<file path="config.mk">
export PLATFORM = ihp-sg13g2
export DESIGN_NAME = lenet_sequencer
export DESIGN_NICKNAME = d
export VERILOG_FILES = /design/src/rtl/lenet_seq_pkg.sv /design/src/rtl/lenet_sequencer.sv
export SDC_FILE = /design/constraint.sdc
export NUM_CORES = 1
export LEC_CHECK = 0
export BUFFER_PORTS_ARGS = -buffer_cell sg13g2_buf_2
export CORE_MARGIN = 25
export CORE_UTILIZATION = 64
export CTS_CLUSTER_SIZE = 6
export DETAILED_ROUTE_END_ITERATION = 6
export GPL_ROUTABILITY_DRIVEN = 0
export PLACE_DENSITY = 0.87
export SYNTH_ARGS = -nofsm -noshare
export SYNTH_HDL_FRONTEND = slang
export SYNTH_SLANG_ARGS = --single-unit
export TNS_END_PERCENT = 1
</file>
<file path="constraint.sdc">
create_clock -name clk24 -period 2.4 [get_ports clk24]
set_clock_uncertainty 0.15 [all_clocks]
set_input_delay 0.24 -clock clk24 [delete_from_list [all_inputs] [get_ports clk24]]
set_output_delay 0.24 -clock clk24 [all_outputs]
set_load 0.05 [all_outputs]
</file>
<file path="src/rtl/lenet_seq_pkg.sv">
// ----------------------------------------------------------------------------
// lenet_seq_pkg
// Shared definitions for the LeNet capture/recognise/display sequencer:
//   - seq_state_e : sequencer state encoding
//   - DIGIT_NONE  : digit_out value meaning "no result" (reset or timeout)
//   - DEF_*       : default values for the lenet_sequencer parameters
// ----------------------------------------------------------------------------
package lenet_seq_pkg;

    typedef enum logic [2:0] {
        ST_IDLE    = 3'd0,
        ST_BOUND   = 3'd1,
        ST_CAPTURE = 3'd2,
        ST_START   = 3'd3,
        ST_WAIT    = 3'd4,
        ST_SHOW    = 3'd5
    } seq_state_e;

    localparam logic [3:0] DIGIT_NONE = 4'hF;

    localparam logic DEF_VSYNC_ACTIVE   = 1'b0;
    localparam int   DEF_BOUND_FRAMES   = 60;
    localparam int   DEF_HOLD_FRAMES    = 120;
    localparam int   DEF_TIMEOUT_CYCLES = 2000000;

endpackage

</file>
<file path="src/rtl/lenet_sequencer.sv">
// ----------------------------------------------------------------------------
// lenet_sequencer
// Sequences one digit-recognition pass: show the capture box for a number of
// frames, let the CNN input buffer sample one frame, kick the CNN, wait for
// its result (with a timeout) and display the result for a number of frames.
//
// Ports (all in the clk24 domain):
//   clk24        in   clock
//   rst          in   asynchronous active-high reset
//   capture_req  in   pulse: start a sequence (honoured only when idle)
//   abort        in   pulse: drop back to live view from any state
//   vga_vsync    in   vsync from the VGA timing block
//   lenet_ready  in   pulse: CNN result valid (honoured only while waiting)
//   lenet_digit  in   CNN result, valid with lenet_ready
//   bound_doing  out  VGA draws the capture box
//   lenet_doing  out  VGA draws the seven-segment result
//   capture_en   out  CNN input buffer samples the current frame
//   lenet_start  out  one-cycle CNN start pulse
//   digit_out    out  latched result, DIGIT_NONE when none or timed out
//   busy         out  high whenever the sequencer is not idle
// ----------------------------------------------------------------------------
module lenet_sequencer
    import lenet_seq_pkg::*;
#(
    parameter logic VSYNC_ACTIVE   = DEF_VSYNC_ACTIVE,
    parameter int   BOUND_FRAMES   = DEF_BOUND_FRAMES,
    parameter int   HOLD_FRAMES    = DEF_HOLD_FRAMES,
    parameter int   TIMEOUT_CYCLES = DEF_TIMEOUT_CYCLES
) (
    input  logic       clk24,
    input  logic       rst,
    input  logic       capture_req,
    input  logic       abort,
    input  logic       vga_vsync,
    input  logic       lenet_ready,
    input  logic [3:0] lenet_digit,
    output logic       bound_doing,
    output logic       lenet_doing,
    output logic       capture_en,
    output logic       lenet_start,
    output logic [3:0] digit_out,
    output logic       busy
);

    localparam int FRAME_MAX = (BOUND_FRAMES > HOLD_FRAMES) ? BOUND_FRAMES : HOLD_FRAMES;
    localparam int FRAME_W   = $clog2(FRAME_MAX + 1);
    localparam int TO_W      = $clog2(TIMEOUT_CYCLES + 1);

    localparam logic [FRAME_W-1:0] BOUND_LAST = FRAME_W'(BOUND_FRAMES - 1);
    localparam logic [FRAME_W-1:0] HOLD_LAST  = FRAME_W'(HOLD_FRAMES - 1);
    localparam logic [TO_W-1:0]    TO_LAST    = TO_W'(TIMEOUT_CYCLES - 1);

    seq_state_e         state_r;
    seq_state_e         state_s;
    logic [FRAME_W-1:0] frame_cnt_r;
    logic [FRAME_W-1:0] frame_cnt_s;
    logic [TO_W-1:0]    to_cnt_r;
    logic [TO_W-1:0]    to_cnt_s;
    logic               vsync_r;
    logic               frame_tick_s;
    logic [3:0]         digit_s;
    logic               bound_doing_s;
    logic               lenet_doing_s;
    logic               capture_en_s;
    logic               lenet_start_s;
    logic               busy_s;

    // Frame start: vsync has just moved into its asserted level.
    assign frame_tick_s = (vga_vsync == VSYNC_ACTIVE) && (vsync_r != VSYNC_ACTIVE);

    // Next-state, counter and output decode; outputs follow the next state so
    // that, once registered, they line up exactly with the state register.
    always_comb begin
        state_s     = state_r;
        frame_cnt_s = frame_cnt_r;
        to_cnt_s    = to_cnt_r;
        digit_s     = digit_out;

        if (abort) begin
            state_s     = ST_IDLE;
            frame_cnt_s = '0;
            to_cnt_s    = '0;
        end else begin
            case (state_r)
                ST_IDLE: begin
                    if (capture_req) begin
                        state_s     = ST_BOUND;
                        frame_cnt_s = '0;
                    end else begin
                        state_s = ST_IDLE;
                    end
                end
                ST_BOUND: begin
                    if (frame_tick_s && (frame_cnt_r == BOUND_LAST)) begin
                        state_s     = ST_CAPTURE;
                        frame_cnt_s = '0;
                    end else if (frame_tick_s) begin
                        frame_cnt_s = frame_cnt_r + FRAME_W'(1);
                    end else begin
                        frame_cnt_s = frame_cnt_r;
                    end
                end
                ST_CAPTURE: begin
                    // The buffer samples exactly one whole frame.
                    if (frame_tick_s) begin
                        state_s = ST_START;
                    end else begin
                        state_s = ST_CAPTURE;
                    end
                end
                ST_START: begin
                    state_s  = ST_WAIT;
                    to_cnt_s = '0;
                end
                ST_WAIT: begin
                    // A result arriving on the timeout cycle still counts.
                    if (lenet_ready) begin
                        digit_s     = lenet_digit;
                        state_s     = ST_SHOW;
                        frame_cnt_s = '0;
                    end else if (to_cnt_r == TO_LAST) begin
                        digit_s     = DIGIT_NONE;
                        state_s     = ST_SHOW;
                        frame_cnt_s = '0;
                    end else begin
                        to_cnt_s = to_cnt_r + TO_W'(1);
                    end
                end
                ST_SHOW: begin
                    if (frame_tick_s && (frame_cnt_r == HOLD_LAST)) begin
                        state_s     = ST_IDLE;
                        frame_cnt_s = '0;
                    end else if (frame_tick_s) begin
                        frame_cnt_s = frame_cnt_r + FRAME_W'(1);
                    end else begin
                        frame_cnt_s = frame_cnt_r;
                    end
                end
                default: begin
                    state_s     = ST_IDLE;
                    frame_cnt_s = '0;
                    to_cnt_s    = '0;
                end
            endcase
        end

        bound_doing_s = (state_s == ST_BOUND) || (state_s == ST_CAPTURE);
        capture_en_s  = (state_s == ST_CAPTURE);
        lenet_start_s = (state_s == ST_START);
        lenet_doing_s = (state_s == ST_SHOW);
        busy_s        = (state_s != ST_IDLE);
    end

    // State, counters, vsync history and all outputs.
    always_ff @(posedge clk24 or posedge rst) begin
        if (rst) begin
            state_r     <= ST_IDLE;
            frame_cnt_r <= '0;
            to_cnt_r    <= '0;
            vsync_r     <= ~VSYNC_ACTIVE;
            bound_doing <= 1'b0;
            lenet_doing <= 1'b0;
            capture_en  <= 1'b0;
            lenet_start <= 1'b0;
            busy        <= 1'b0;
            digit_out   <= DIGIT_NONE;
        end else begin
            state_r     <= state_s;
            frame_cnt_r <= frame_cnt_s;
            to_cnt_r    <= to_cnt_s;
            vsync_r     <= vga_vsync;
            bound_doing <= bound_doing_s;
            lenet_doing <= lenet_doing_s;
            capture_en  <= capture_en_s;
            lenet_start <= lenet_start_s;
            busy        <= busy_s;
            digit_out   <= digit_s;
        end
    end

endmodule

</file>
# == Word-level counts from Yosys, hierarchy flattened ==
# Index checks and enable logic that the tools add are counted.
# classes
n_addsub,2
eq_ne,18
muxes,22
bitwise,2
reduce_logical,12
# op_table
op,n
2-to-1 mux 21 bit,3
2-to-1 mux 7 bit,7
one-hot mux 21 bit (2 select lines),1
one-hot mux 7 bit (5 select lines),1
"adder 21 x 1 -> 21 bit, second input constant",1
"equality test 21 bit, second input constant",1
one-hot mux 3 bit (6 select lines),1
2-to-1 mux 3 bit,5
"equality test 3 x 2 -> 1 bit, second input constant",4
"equality test 3 bit, second input constant",3
"inequality test 3 bit, second input constant",3
AND reduction 3 bit,3
2-to-1 mux 4 bit,2
"adder 7 x 1 -> 7 bit, second input constant",1
"equality test 7 x 6 -> 1 bit, second input constant",1
"equality test 7 bit, second input constant",1
"equality test 3 x 1 -> 1 bit, second input constant",2
"inequality test 2 x 1 -> 1 bit, second input constant",2
"inequality test 4 bit, second input constant",1
OR reduction 4 bit,1
logical AND 1 bit,3
logical NOT 3 bit,1
nonzero test 3 bit,1
2-to-1 mux 1 bit,2
4 further kinds,5
# word_totals
register_bits,41
output_inout_bits,9

# == Logic depth before layout (Yosys ltp) ==
# Gate-level depths: netlist of the first run.
# depth
depth_word,8
mapped_depth,9
mapped_depth_nobuf,6

# == Worst setup path before layout of the first run ==
# OpenSTA, ideal clock, no wires.
# synth_timing
path_kind,input port to flip-flop
start,in abort
end,reg to_cnt_r[14]
setup_time_ns,0.130
t_arrival_ns,1.122
setup_slack_ns,0.998
stages,8
path_buffers,2
cell_sequence,buf_4 > inv_1 > nand3_1 > nor3_2 > or2_1 > buf_4 > or3_1 > a21oi_1
# synth_between
elab_chain_len,2
elab_cells_between_ends,5
classes_between,eq/ne: 3; mux: 1; reduce/logical: 1
# synth_rtl
item,line_no,text
start: declaration,lenet_sequencer.sv:33,"input logic abort,"
inequality test 3 bit (no line) or inequality test 2 x 1 -> 1 bit (tied branches),-,
AND reduction 3 bit (no line),-,
end signal: assignment,lenet_sequencer.sv:170,to_cnt_r <= to_cnt_s;
end: declaration,lenet_sequencer.sv:57,logic [TO_W-1:0] to_cnt_r;
# Several ways; a longest one is shown, not always the timed one.
# A chain may end at the register's enable or synchronous reset.

# == Final worst setup path of the first run ==
# layout_timing
start,reg state_r[1]
end,reg to_cnt_r[14]
# layout_between
elab_chain_len,4
elab_cells_between_ends,12
classes_between,eq/ne: 7; mux: 2; reduce/logical: 3
# layout_rtl
item,line_no,text
start: declaration,lenet_sequencer.sv:53,seq_state_e state_r;
start signal: assignment,lenet_sequencer.sv:168,state_r <= state_s;
equality test 3 bit (tied with other cells),lenet_sequencer.sv:84,case (state_r)
OR reduction 4 bit (no line),-,
one-hot mux 21 bit (2 select lines) or inequality test 2 x 1 -> 1 bit (tied branches),-,
2-to-1 mux 21 bit or AND reduction 3 bit (tied branches),-,
# Several ways; a longest one is shown, not always the timed one.

==> out/results.tsv, run 1 <==
metric	value	unit
Util after Layout	0.7527	
final hold violation count	0	
CP Max Fanout	8	
Slowest-stage cell, CP	nand3b_1	
RSZ-0062 raised after global routing	false	
min-delay worst type	input pin to async pin	
synth unique cells	30	
share of cells above drive strength 1	0.1071	
Post-Synthesis Cells	263	
boundary pin count	19	
worst path required time	2340	ps
Worst setup SP type	flop	
area of the multi-input gates	0.001838	mm²
Iteration-0 DRC Markers	118	
Die ar.	0.01676	mm²
TritonCTS clock tree	done	
Final Net Count	313	
Max Clk Rate	0.5839	GHz
Antenna diodes	0	
CP bufs+invs	1	
Seq/Total Area, Yosys	0.4971	
Yosys reg bits	41	
Avg WL per Cell	22.12	µm
CP Data Arrival Time	1650	ps
detailed-routed wire length on Metal4	249	µm
Chip Height	129.5	µm
Metal3 WL	2642	µm
routed via count	1952	
via density per instance	6.338	
# port buffers	18	
worst slew pin tran	328.8	ps
Rows	20	
outcome	finished, final reports clean	
GR Util All Layers	0.06014	
FILL cells	248	
Detailed Route WL	6813	µm
grt total ovfl	0	
Reg area	0.002009	mm²
first-pass GRT wire length	11230	µm
Routed Antenna Nets	0	
vias in the first global route	1899	
hold buffer count at CTS	5	
synthesized area per cell	15.36	µm²
dpl hpwl	4991	µm
Clock Sinks	41	
pin count of the biggest net entering global routing	9	
initial antenna violation count	0	
max-fanout violation count	0	
Tap Cells	0	
Core Footprint	0.005951	mm²
clock root buffer	buf_4	
worst skew pair latency	220	ps
most common cell after layout, fill and taps aside	dfrbpq_1	
Clock transition at path regs	50	ps
Initial Util	0.6790	
Period minus WS final	1713	ps
Pins Over Slew Limit	0	
CP endpoint kind	flop	
commonest non-fill, non-tap cells in the layout	dfrbpq_1, nor2_1, inv_1, o21ai_1, a21oi_1	
Tcrit/Tclk final	0.7136	
warnings from Yosys	1	
Cell Pwr Density	296.9	mW/mm²
Slew Limit Headroom	0.8689	
cells along the critical path	nand2b_1 > a21oi_2 > nand3b_1 > or2_1 > buf_1 > or3_1 > a21oi_1	
max-cap viol count	0	
post-CTS sizing	0	
Setup Viol. Count Final	0	
Max stage delay on crit path	310	ps
TritonRoute pass-1 iters	4	
CP Class	flop to flop	
P_leak	115.8	nW
drt drc	0	
depth of the CTS H-tree	3	
Setup Fix Bufs, Post-CTS	0	
VDD IR-drop max	2.410	mV
Area growth, synth to finish	10.87	%
Fin Setup TNS	0	ps
Post-Syn Nets	273	
WL Metal2	3914	µm
critical path's top delay family	simple AND/OR/NAND/NOR gates	
Mapped Area	0.004041	mm²
CTS buffer count	9	
Max Buffers Root-to-Sink	2	
die width	129.5	µm
-- area by class of cell --
| class | count | share of cell area |
|---|---|---|
| clock buffer | 9 | 0.02916 |
| timing repair buffer | 36 | 0.07574 |
| inverter | 23 | 0.02795 |
| sequential | 41 | 0.4484 |
| clock inverter | 7 | 0.008505 |
| multi-input combinational | 192 | 0.4103 |
-- final timing paths --
check	from	end	slack, ps	cells after the start
min reg2reg	to_cnt_r[6]$_DFFE_PP0P_	to_cnt_r[6]$_DFFE_PP0P_	140	2
min	rst	frame_cnt_r[2]$_DFFE_PP0P_	80	2
max reg2reg	state_r[1]$_DFF_PP0_	to_cnt_r[14]$_DFFE_PP0P_	690	7
max in group asynchronous	rst	digit_out[3]$_DFFE_PP1P_	1480	4
min in group clk24	to_cnt_r[6]$_DFFE_PP0P_	to_cnt_r[6]$_DFFE_PP0P_	140	2
max	state_r[1]$_DFF_PP0_	to_cnt_r[14]$_DFFE_PP0P_	690	7
-- synth_stat cells (all sizes together) --
cell / instances / share of area
and2: 9 / 0.020
nor4: 7 / 0.022
xnor2: 8 / 0.029
o21ai: 26 / 0.058
nand4: 6 / 0.016
or2: 5 / 0.011
or4: 1 / 0.0040
nor3: 12 / 0.029
nand2: 19 / 0.034
nand3: 9 / 0.020
nor2: 33 / 0.060
nand3b: 5 / 0.016
and3: 1 / 0.0031
a221oi: 1 / 0.0036
a21o: 2 / 0.0063
dfrbpq: 41 / 0.50
a22oi: 7 / 0.019
or3: 5 / 0.016
nand2b: 3 / 0.0067
nor2b: 9 / 0.020
buf: 7 / 0.017
a21oi: 22 / 0.052
inv: 23 / 0.031
mux2: 2 / 0.0090
-- sequential cells by signal, summed over array words and instances (netlist names) --
| signal | count |
|---|---|
| bound_doing | 1 |
| busy | 1 |
| capture_en | 1 |
| digit_out | 4 |
| frame_cnt_r | 7 |
| lenet_doing | 1 |
| lenet_start | 1 |
| state_r | 3 |
| to_cnt_r | 21 |
| vsync_r | 1 |
-- stage by stage --
step	area, µm²	setup WS (ps)	std cells	total power, mW	hold slack (ps)
global placement	4229	766.0	287	1.028	123.6
CTS	4480	704.7	308	1.337	73.12
finish	4480	687.3	308	1.330	80.27
detailed placement	4229	690.5	287	1.029	127.1
floorplan	4041	997.9	263	1.004	112.5
global route	4480	543.7	308	1.372	65.97
-- kinds of logic (layout without fill, tap and decap cells) --
| logic type | Yosys count | after routing | share of synthesized area |
|---|---|---|---|
| AO/OA/AOI/OAI | 58 | 58 | 0.1391 |
| XOR/XNOR | 8 | 8 | 0.02874 |
| buffers and inverters | 30 | 75 | 0.04805 |
| flip-flops | 41 | 41 | 0.4971 |
| multiplexers | 2 | 2 | 0.008981 |
| AND/OR/NAND/NOR | 124 | 124 | 0.2780 |
-- metal layers --
layer	part of all wire	global-route usage	up-vias
Metal1	-	-	1016
Metal2	0.57	0.1638	892
Metal3	0.39	0.08445	42
Metal4	0.037	0.001988	2
Metal5	0.0010	0	-
-- power by group --
part	internal (mW)	switching (mW)	total, mW
clock network	0.147	0.160	0.307
registers	0.937	0.00628	0.943
logic	0.0268	0.0531	0.0800
total	1.11	0.219	1.33
No activity file was read; power rests on OpenSTA's default activity.
==> run 2: changes to the inputs <==
--- a/config.mk
+++ b/config.mk
@@ -5,13 +5,14 @@
 export SDC_FILE = /design/constraint.sdc
 export NUM_CORES = 1
 export LEC_CHECK = 0
+export ABC_AREA = 1
 export BUFFER_PORTS_ARGS = -buffer_cell sg13g2_buf_2
 export CORE_MARGIN = 25
-export CORE_UTILIZATION = 64
+export CORE_UTILIZATION = 53
 export CTS_CLUSTER_SIZE = 6
 export DETAILED_ROUTE_END_ITERATION = 6
 export GPL_ROUTABILITY_DRIVEN = 0
-export PLACE_DENSITY = 0.87
+export PLACE_DENSITY = 0.77
 export SYNTH_ARGS = -nofsm -noshare
 export SYNTH_HDL_FRONTEND = slang
 export SYNTH_SLANG_ARGS = --single-unit
==> constraint.sdc (replaced) <==
create_clock -name clk24 -period 1.5 [get_ports clk24]
set_clock_uncertainty 0.15 [all_clocks]
set_input_delay 0.15 -clock clk24 [delete_from_list [all_inputs] [get_ports clk24]]
set_output_delay 0.15 -clock clk24 [all_outputs]
set_load 0.05 [all_outputs]
==> run 2 against run 1 <==
Hold slack gained 54 ps. Area after synthesis shrank 1.6%. Power grew 63%. Combinational power grew 110%. Global-route usage shrank 0.85 points. Flip-flop and latch count is the same. Non-clock buffer count grew 4. First-iteration DRC count grew 24%. Die area grew 11%. Critical path type is now input pin to flop. Largest power group unchanged.
==> out/results.tsv, run 2 <==
metric	value	unit	change
outcome	finished, final reports clean		
r2r worst-path depth	13		+6
Routed Antenna Nets	0		unchanged
worst skew pair latency	230	ps	about the same
Area growth, synth to finish	14.14	%	
GR Util All Layers	0.05167		-0.008470
Setup Viol. Count Final	0		unchanged
top cells by count, synth	inv_1, dfrbpq_1, nor2_1		
CP endpoint kind	flop		
WL Metal2	3826	µm	-2.2%
post-synth top area share	0.5050		+0.007914
WHS	134.3	ps	+53.99 ps
pin count of the biggest net entering global routing	9		unchanged
Post-Syn Nets	286		+4.8%
Reg area	0.002009	mm²	unchanged
Largest Register	to_cnt_r		
Chip Height	136.6	µm	+5.5%
first-pass GRT wire length	10680	µm	-4.9%
synth unique cells	24		-20%
CP Class	input pin to flop		
commonest non-fill, non-tap cells in the layout	inv_1, dfrbpq_1, nor2_1, nand2_1, buf_2		
grt total ovfl	0		unchanged
final hold violation count	0		unchanged
FILL cells	379		+53%
worst slew pin tran	221.3	ps	-107.5 ps
Pins Over Slew Limit	0		unchanged
RSZ-0062 raised after global routing	true		
TritonRoute pass-1 iters	4		unchanged
Clock Sinks	41		unchanged
clock root buffer	buf_4		
Clock transition at path regs	50	ps	about the same
Iteration-0 DRC Markers	146		+24%
dpl hpwl	4978	µm	-0.26%
Synth area leader	dfrbpq_1		
max-fanout violation count	0		unchanged
Initial Util	0.5566		-0.1223
cell with the most instances after synthesis	inv_1		
Tcrit/Tclk final	0.9646		
Core Footprint	0.007145	mm²	+20%
CTS buffer count	9		unchanged
Fin Setup TNS	0	ps	unchanged
warnings from Yosys	1		unchanged
detailed-routed wire length on Metal4	175	µm	-30%
Avg WL per Cell	19.74	µm	-11%
vias in the first global route	1809		-4.7%
P_leak	182.6	nW	+58%
Regs by FF count	to_cnt_r x21, frame_cnt_r x7, digit_out x4		
Critical Path Source	abort		
Seq/Total Area, Yosys	0.5050		+0.007914
Post-Synthesis Cells	276		+4.9%
depth of the CTS H-tree	3		unchanged
reg2reg setup slack	90	ps	-600 ps
# port buffers	18		unchanged
Metal3 WL	2513	µm	-4.9%
min-delay worst type	input pin to async pin		
reg-to-reg endpoint	to_cnt_r[15]$_DFFE_PP0P_		
max-cap viol count	0		unchanged
area of the multi-input gates	0.001677	mm²	-8.8%
Antenna diodes	0		unchanged
VDD IR-drop max	3.860	mV	+60%
Largest register FFs	21		unchanged
die width	136.6	µm	+5.5%
Tap Cells	0		unchanged
top post-synthesis cells by area	dfrbpq_1, nor2_1, inv_1		
boundary pin count	19		unchanged
most common cell after layout, fill and taps aside	inv_1		
initial antenna violation count	0		unchanged
drt drc	0		unchanged
TritonCTS clock tree	done		
share of cells above drive strength 1	0.1758		+0.06861
Die ar.	0.01867	mm²	+11%
Period minus WS final	1447	ps	
Yosys reg bits	41		unchanged
Rows	22		+10%
routed via count	1832		-6.1%
Mapped Area	0.003977	mm²	-1.6%
Detailed Route WL	6515	µm	-4.4%
CP Max Fanout	7		-1
CP Data Arrival Time	1410	ps	-240 ps
Max Buffers Root-to-Sink	2		unchanged
Cell Pwr Density	477.0	mW/mm²	+61%
synthesized area per cell	14.41	µm²	-6.2%
Slew Limit Headroom	0.9117		+0.04287
top_reg_cell synth	dfrbpq_1		
Worst setup SP type	input pin		
RR Startpoint	to_cnt_r[7]$_DFFE_PP0P_		
via density per instance	5.552		-12%
Max Clk Rate	0.6912	GHz	
Final Net Count	335		+7.0%
worst path required time	1460	ps	-880 ps
-- run 2: cell count changes after synthesis, moves of 8 or more --
cell	previous run	this run
inv_1	23	47
nand2_1	19	35
a21oi_1	20	11
and2_1	9	1
nand2_2	0	8
nor3_1	11	19
o21ai_1	26	18
-- run 2: kinds of logic after synthesis --
| family | count (synthesis) | synth area share |
|---|---|---|
| AND/OR/NAND/NOR | 146 | 0.3216 |
| buffers and inverters | 51 | 0.07619 |
| flip-flops | 41 | 0.5050 |
| AO/OA/AOI/OAI | 34 | 0.08256 |
| XOR/XNOR | 4 | 0.01460 |
-- run 2: cell type report --
type,instances,share of cell area
repair buffers,40,0.09153
flip-flops and latches,41,0.4424
multi-input cells,184,0.3693
clock inverters,7,0.008393
inverters,49,0.05955
clock buffers,9,0.02878
-- run 2: through the flow --
step	power [mW]	worst slack, ps	utilization	cells	cell area (µm²)
after floorplan	1.631	264.5	-	276	3977
after detailed placement	1.687	103.5	0.5922	306	4231
after CTS	2.187	20.42	0.6318	329	4514
after global routing	2.242	-49.96	0.6353	330	4540
final	2.165	53.14	0.6353	330	4540
after global placement	1.684	139.5	0.5922	306	4231
-- run 2: where the power goes --
group	switching (mW)	internal, mW	total (mW)
Sequential	0.00758	1.50	1.51
Clock	0.252	0.234	0.486
Combinational	0.110	0.0576	0.167
Total	0.369	1.80	2.17
-- run 2: worst max path at each step --
stage	to	slack, ps	cells past startpoint
after floorplan	to_cnt_r[20]$_DFFE_PP0P_	260	9
after global placement	to_cnt_r[14]$_DFFE_PP0P_	140	12
after detailed placement	to_cnt_r[14]$_DFFE_PP0P_	100	12
after CTS	busy$_DFF_PP0_	20	10
after global routing	to_cnt_r[15]$_DFFE_PP0P_	-50	13
final	to_cnt_r[14]$_DFFE_PP0P_	50	10
-- run 2: per-layer routing --
metal / vias to the layer above / track usage / share of wire
Metal5: - / 0 / 0
Metal4: 0 / 0 / 0.027
Metal3: 33 / 0.07465 / 0.39
Metal2: 780 / 0.1398 / 0.59
Metal1: 1019 / - / -
-- run 2: what timing repair did --
action,4_1_cts,5_1_grt
endpoints found under the hold margin,7,0
setup endpoints to repair,0,20
setup buffers,0,1
hold buffers,7,0
gates resized for setup,0,2
-- run 2: worst max-delay path, stage by stage --
cell	delay [ps]
dlygate4sd3_1	350
buf_2	120
nor3_1	70
a21oi_1	120
inv_1	90
a21oi_2	120
nand2_2	130
nor2_1	120
nor2_1	70
nor3_2	60
==> run 3: changes to the inputs <==
--- a/config.mk
+++ b/config.mk
@@ -8,11 +8,12 @@
 export ABC_AREA = 1
 export BUFFER_PORTS_ARGS = -buffer_cell sg13g2_buf_2
 export CORE_MARGIN = 25
-export CORE_UTILIZATION = 53
+export CORE_UTILIZATION = 55
+export CTS_BUF_LIST = sg13g2_buf_4
 export CTS_CLUSTER_SIZE = 6
 export DETAILED_ROUTE_END_ITERATION = 6
 export GPL_ROUTABILITY_DRIVEN = 0
-export PLACE_DENSITY = 0.77
+export PLACE_DENSITY_LB_ADDON = 0.12
 export SYNTH_ARGS = -nofsm -noshare
 export SYNTH_HDL_FRONTEND = slang
 export SYNTH_SLANG_ARGS = --single-unit
==> run 3 against run 2 <==
Non-clock buffer count is the same. Flip-flop and latch count unchanged. Final cell count unchanged. Power up 0.20%. Wire length shrank 3.2%. Critical path depth stayed put. Final area barely moved. Utilization grew 1.1 points. Register-to-register slack is essentially flat. Setup slack gained 2.3 ps. Largest cell class unchanged. Largest power group unchanged. Highest routed layer is now Metal5.
==> out/results.tsv, run 3 (synthesis gave the netlist of run 2 again) <==
metric	value	unit	change
# port buffers	18		unchanged
worst skew pair latency	220	ps	about the same
Largest Register	to_cnt_r		
final std cells w/o fill	330		unchanged
dpl hpwl	4768	µm	-4.2%
depth of the CTS H-tree	3		unchanged
Period minus WS final	1445	ps	-2.263 ps
final hold violation count	0		unchanged
reg-to-reg endpoint	to_cnt_r[15]$_DFFE_PP0P_		
CP Max Fanout	7		unchanged
pre-CTS setup slack	105.8	ps	+2.328 ps
share of cells above drive strength 1	0.1758		unchanged
Slowest-stage cell, CP	dlygate4sd3_1		
GR Util All Layers	0.05107		-0.0005955
Critical Path Stages	10		unchanged
Area growth, synth to finish	14.10	%	about the same
dpl cells	306		unchanged
vias in the first global route	1821		+0.66%
Max Buffers Root-to-Sink	2		unchanged
area of the multi-input gates	0.001680	mm²	+0.22%
initial antenna violation count	0		unchanged
Max stage delay on crit path	350	ps	about the same
Comb power frac	0.076		about the same
Worst setup SP type	input pin		
worst slew pin tran	235.7	ps	+14.47 ps
outcome	finished, final reports clean		
Detailed Route WL	6309	µm	-3.2%
Initial Util	0.5661		+0.009488
Clock transition at path regs	40	ps	about the same
die width	135.0	µm	-1.2%
Chip Height	135.0	µm	-1.2%
Tcrit/Tclk final	0.9631		-0.001509
max-fanout violation count	0		unchanged
P_leak	175.4	nW	-4.0%
cell-internal power	1.796	mW	about the same
cells along the critical path	dlygate4sd3_1 > buf_2 > nor3_1 > a21oi_1 > inv_1 > a21oi_2 > nand2_2 > nor2_1 > nor2_1 > nor3_1		
RSZ-0062 raised after global routing	true		
worst path required time	1450	ps	about the same
clock power share	0.227		+0.003
RR Startpoint	to_cnt_r[9]$_DFFE_PP0P_		
Regs by FF count	to_cnt_r x21, frame_cnt_r x7, digit_out x4		
Reg power frac	0.697		about the same
TritonCTS clock tree	done		
Critical Path End	to_cnt_r[12]$_DFFE_PP0P_		
Tap Cells	0		unchanged
boundary pin count	19		unchanged
min-delay worst type	input pin to flop		
routed via count	1823		-0.49%
CP endpoint kind	flop		
clock root buffer	buf_4		
TritonRoute pass-1 iters	4		unchanged
pin count of the biggest net entering global routing	9		unchanged
Die ar.	0.01823	mm²	-2.3%
CP Class	input pin to flop		
Rows	22		unchanged
Fin Setup TNS	0	ps	unchanged
max-cap viol count	0		unchanged
Setup Viol. Count Final	0		unchanged
Util after Layout	0.6459		+0.01057
CP bufs+invs	3		unchanged
r2r worst-path depth	13		unchanged
commonest non-fill, non-tap cells in the layout	inv_1, dfrbpq_1, nor2_1, nand2_1, buf_2		
critical path's top delay family	buffers and inverters		
Pins Over Slew Limit	0		unchanged
Avg WL per Cell	19.12	µm	-3.2%
total power	2.170	mW	+0.20%
Slew Limit Headroom	0.9060		-0.005770
most common cell after layout, fill and taps aside	inv_1		
Largest register FFs	21		unchanged
via density per instance	5.524		-0.49%
grt total ovfl	0		unchanged
Clock Sinks	41		unchanged
Core Footprint	0.007025	mm²	-1.7%
Hold Crit Depth	6		
Antenna diodes	0		unchanged
Routed Antenna Nets	0		unchanged
FILL cells	360		-5.0%
CTS buffer count	9		unchanged
VDD IR-drop max	3.636	mV	-5.8%
Psw	0.3741	mW	+1.4%
first-pass GRT wire length	10330	µm	-3.2%
Reg area	0.002010	mm²	about the same
Max Clk Rate	0.6922	GHz	+0.16%
PnR worst setup slack	55.40	ps	+2.263 ps
sw frac	0.1724		+0.002006
drt drc	0		unchanged
CP Data Arrival Time	1390	ps	-20 ps
Iteration-0 DRC Markers	95		-35%
reg2reg setup slack	100	ps	about the same
Critical Path Source	abort		
Final Net Count	335		unchanged
Cell Pwr Density	478.2	mW/mm²	+0.24%
==> run 3: worst min path at each step <==
stage / startpoint / to / slack, ps
floorplan: vga_vsync / vsync_r$_DFF_PP1_ / 60
global placement: vga_vsync / vsync_r$_DFF_PP1_ / 130
detailed placement: vga_vsync / vsync_r$_DFF_PP1_ / 130
CTS: vga_vsync / frame_cnt_r[0]$_DFFE_PP0P_ / 80
global route: vga_vsync / frame_cnt_r[1]$_DFFE_PP0P_ / 100
finish: vga_vsync / frame_cnt_r[0]$_DFFE_PP0P_ / 90
==> run 3: metrics by stage <==
| step | hold slack, ps | instance area, µm² |
|---|---|---|
| floorplan | 60.73 | 3977 |
| global placement | 126.2 | 4229 |
| detailed placement | 127.8 | 4229 |
| CTS | 77.56 | 4512 |
| global route | 97.65 | 4538 |
| finish | 90.37 | 4538 |
==> run 3: power groups by stage <==
stage	clock network, mW	registers [mW]	logic [mW]
after detailed placement	0	1.53	0.155
after floorplan	0	1.54	0.0940
after global routing	0.555	1.51	0.182
after CTS	0.512	1.51	0.166
after global placement	0	1.53	0.153
final	0.493	1.51	0.165
==> run 3: layer usage <==
layer / up-vias / part of all wire / wire length, µm / track usage
Metal5: - / 0.0051 / 32 / 0
Metal4: 6 / 0.020 / 126 / 0
Metal3: 23 / 0.38 / 2407 / 0.07345
Metal2: 775 / 0.59 / 3743 / 0.1386
Metal1: 1019 / - / - / -
==> run 3: worst register-to-register path: stages (launching register included) <==
cell and delay (ps):
dfrbpq_1 210, inv_1 70, nand2_1 40, nor2_1 30, nor2b_1 70, nand2_1 50
nand2_2 80, nand2_2 50, nand2_2 120, nor2_2 170, nand2_2 80, nand2_1 40
nand2_1 60, nor2_1 60
==> run 3: area by class of cell <==
type,count,share of cell area
clock buffers,9,0.02879
clock inverters,7,0.008397
inverters,49,0.05998
multi-input cells,184,0.3703
flip-flops and latches,41,0.4430
repair buffers,40,0.08956
==> run 3: repair_timing <==
item | 4_1_cts | 5_1_grt
hold endpoints to repair | 7 | 0
setup buffers | 0 | 1
gates resized for setup | 0 | 4
hold buffers | 7 | 0
setup endpoints to repair | 0 | 15
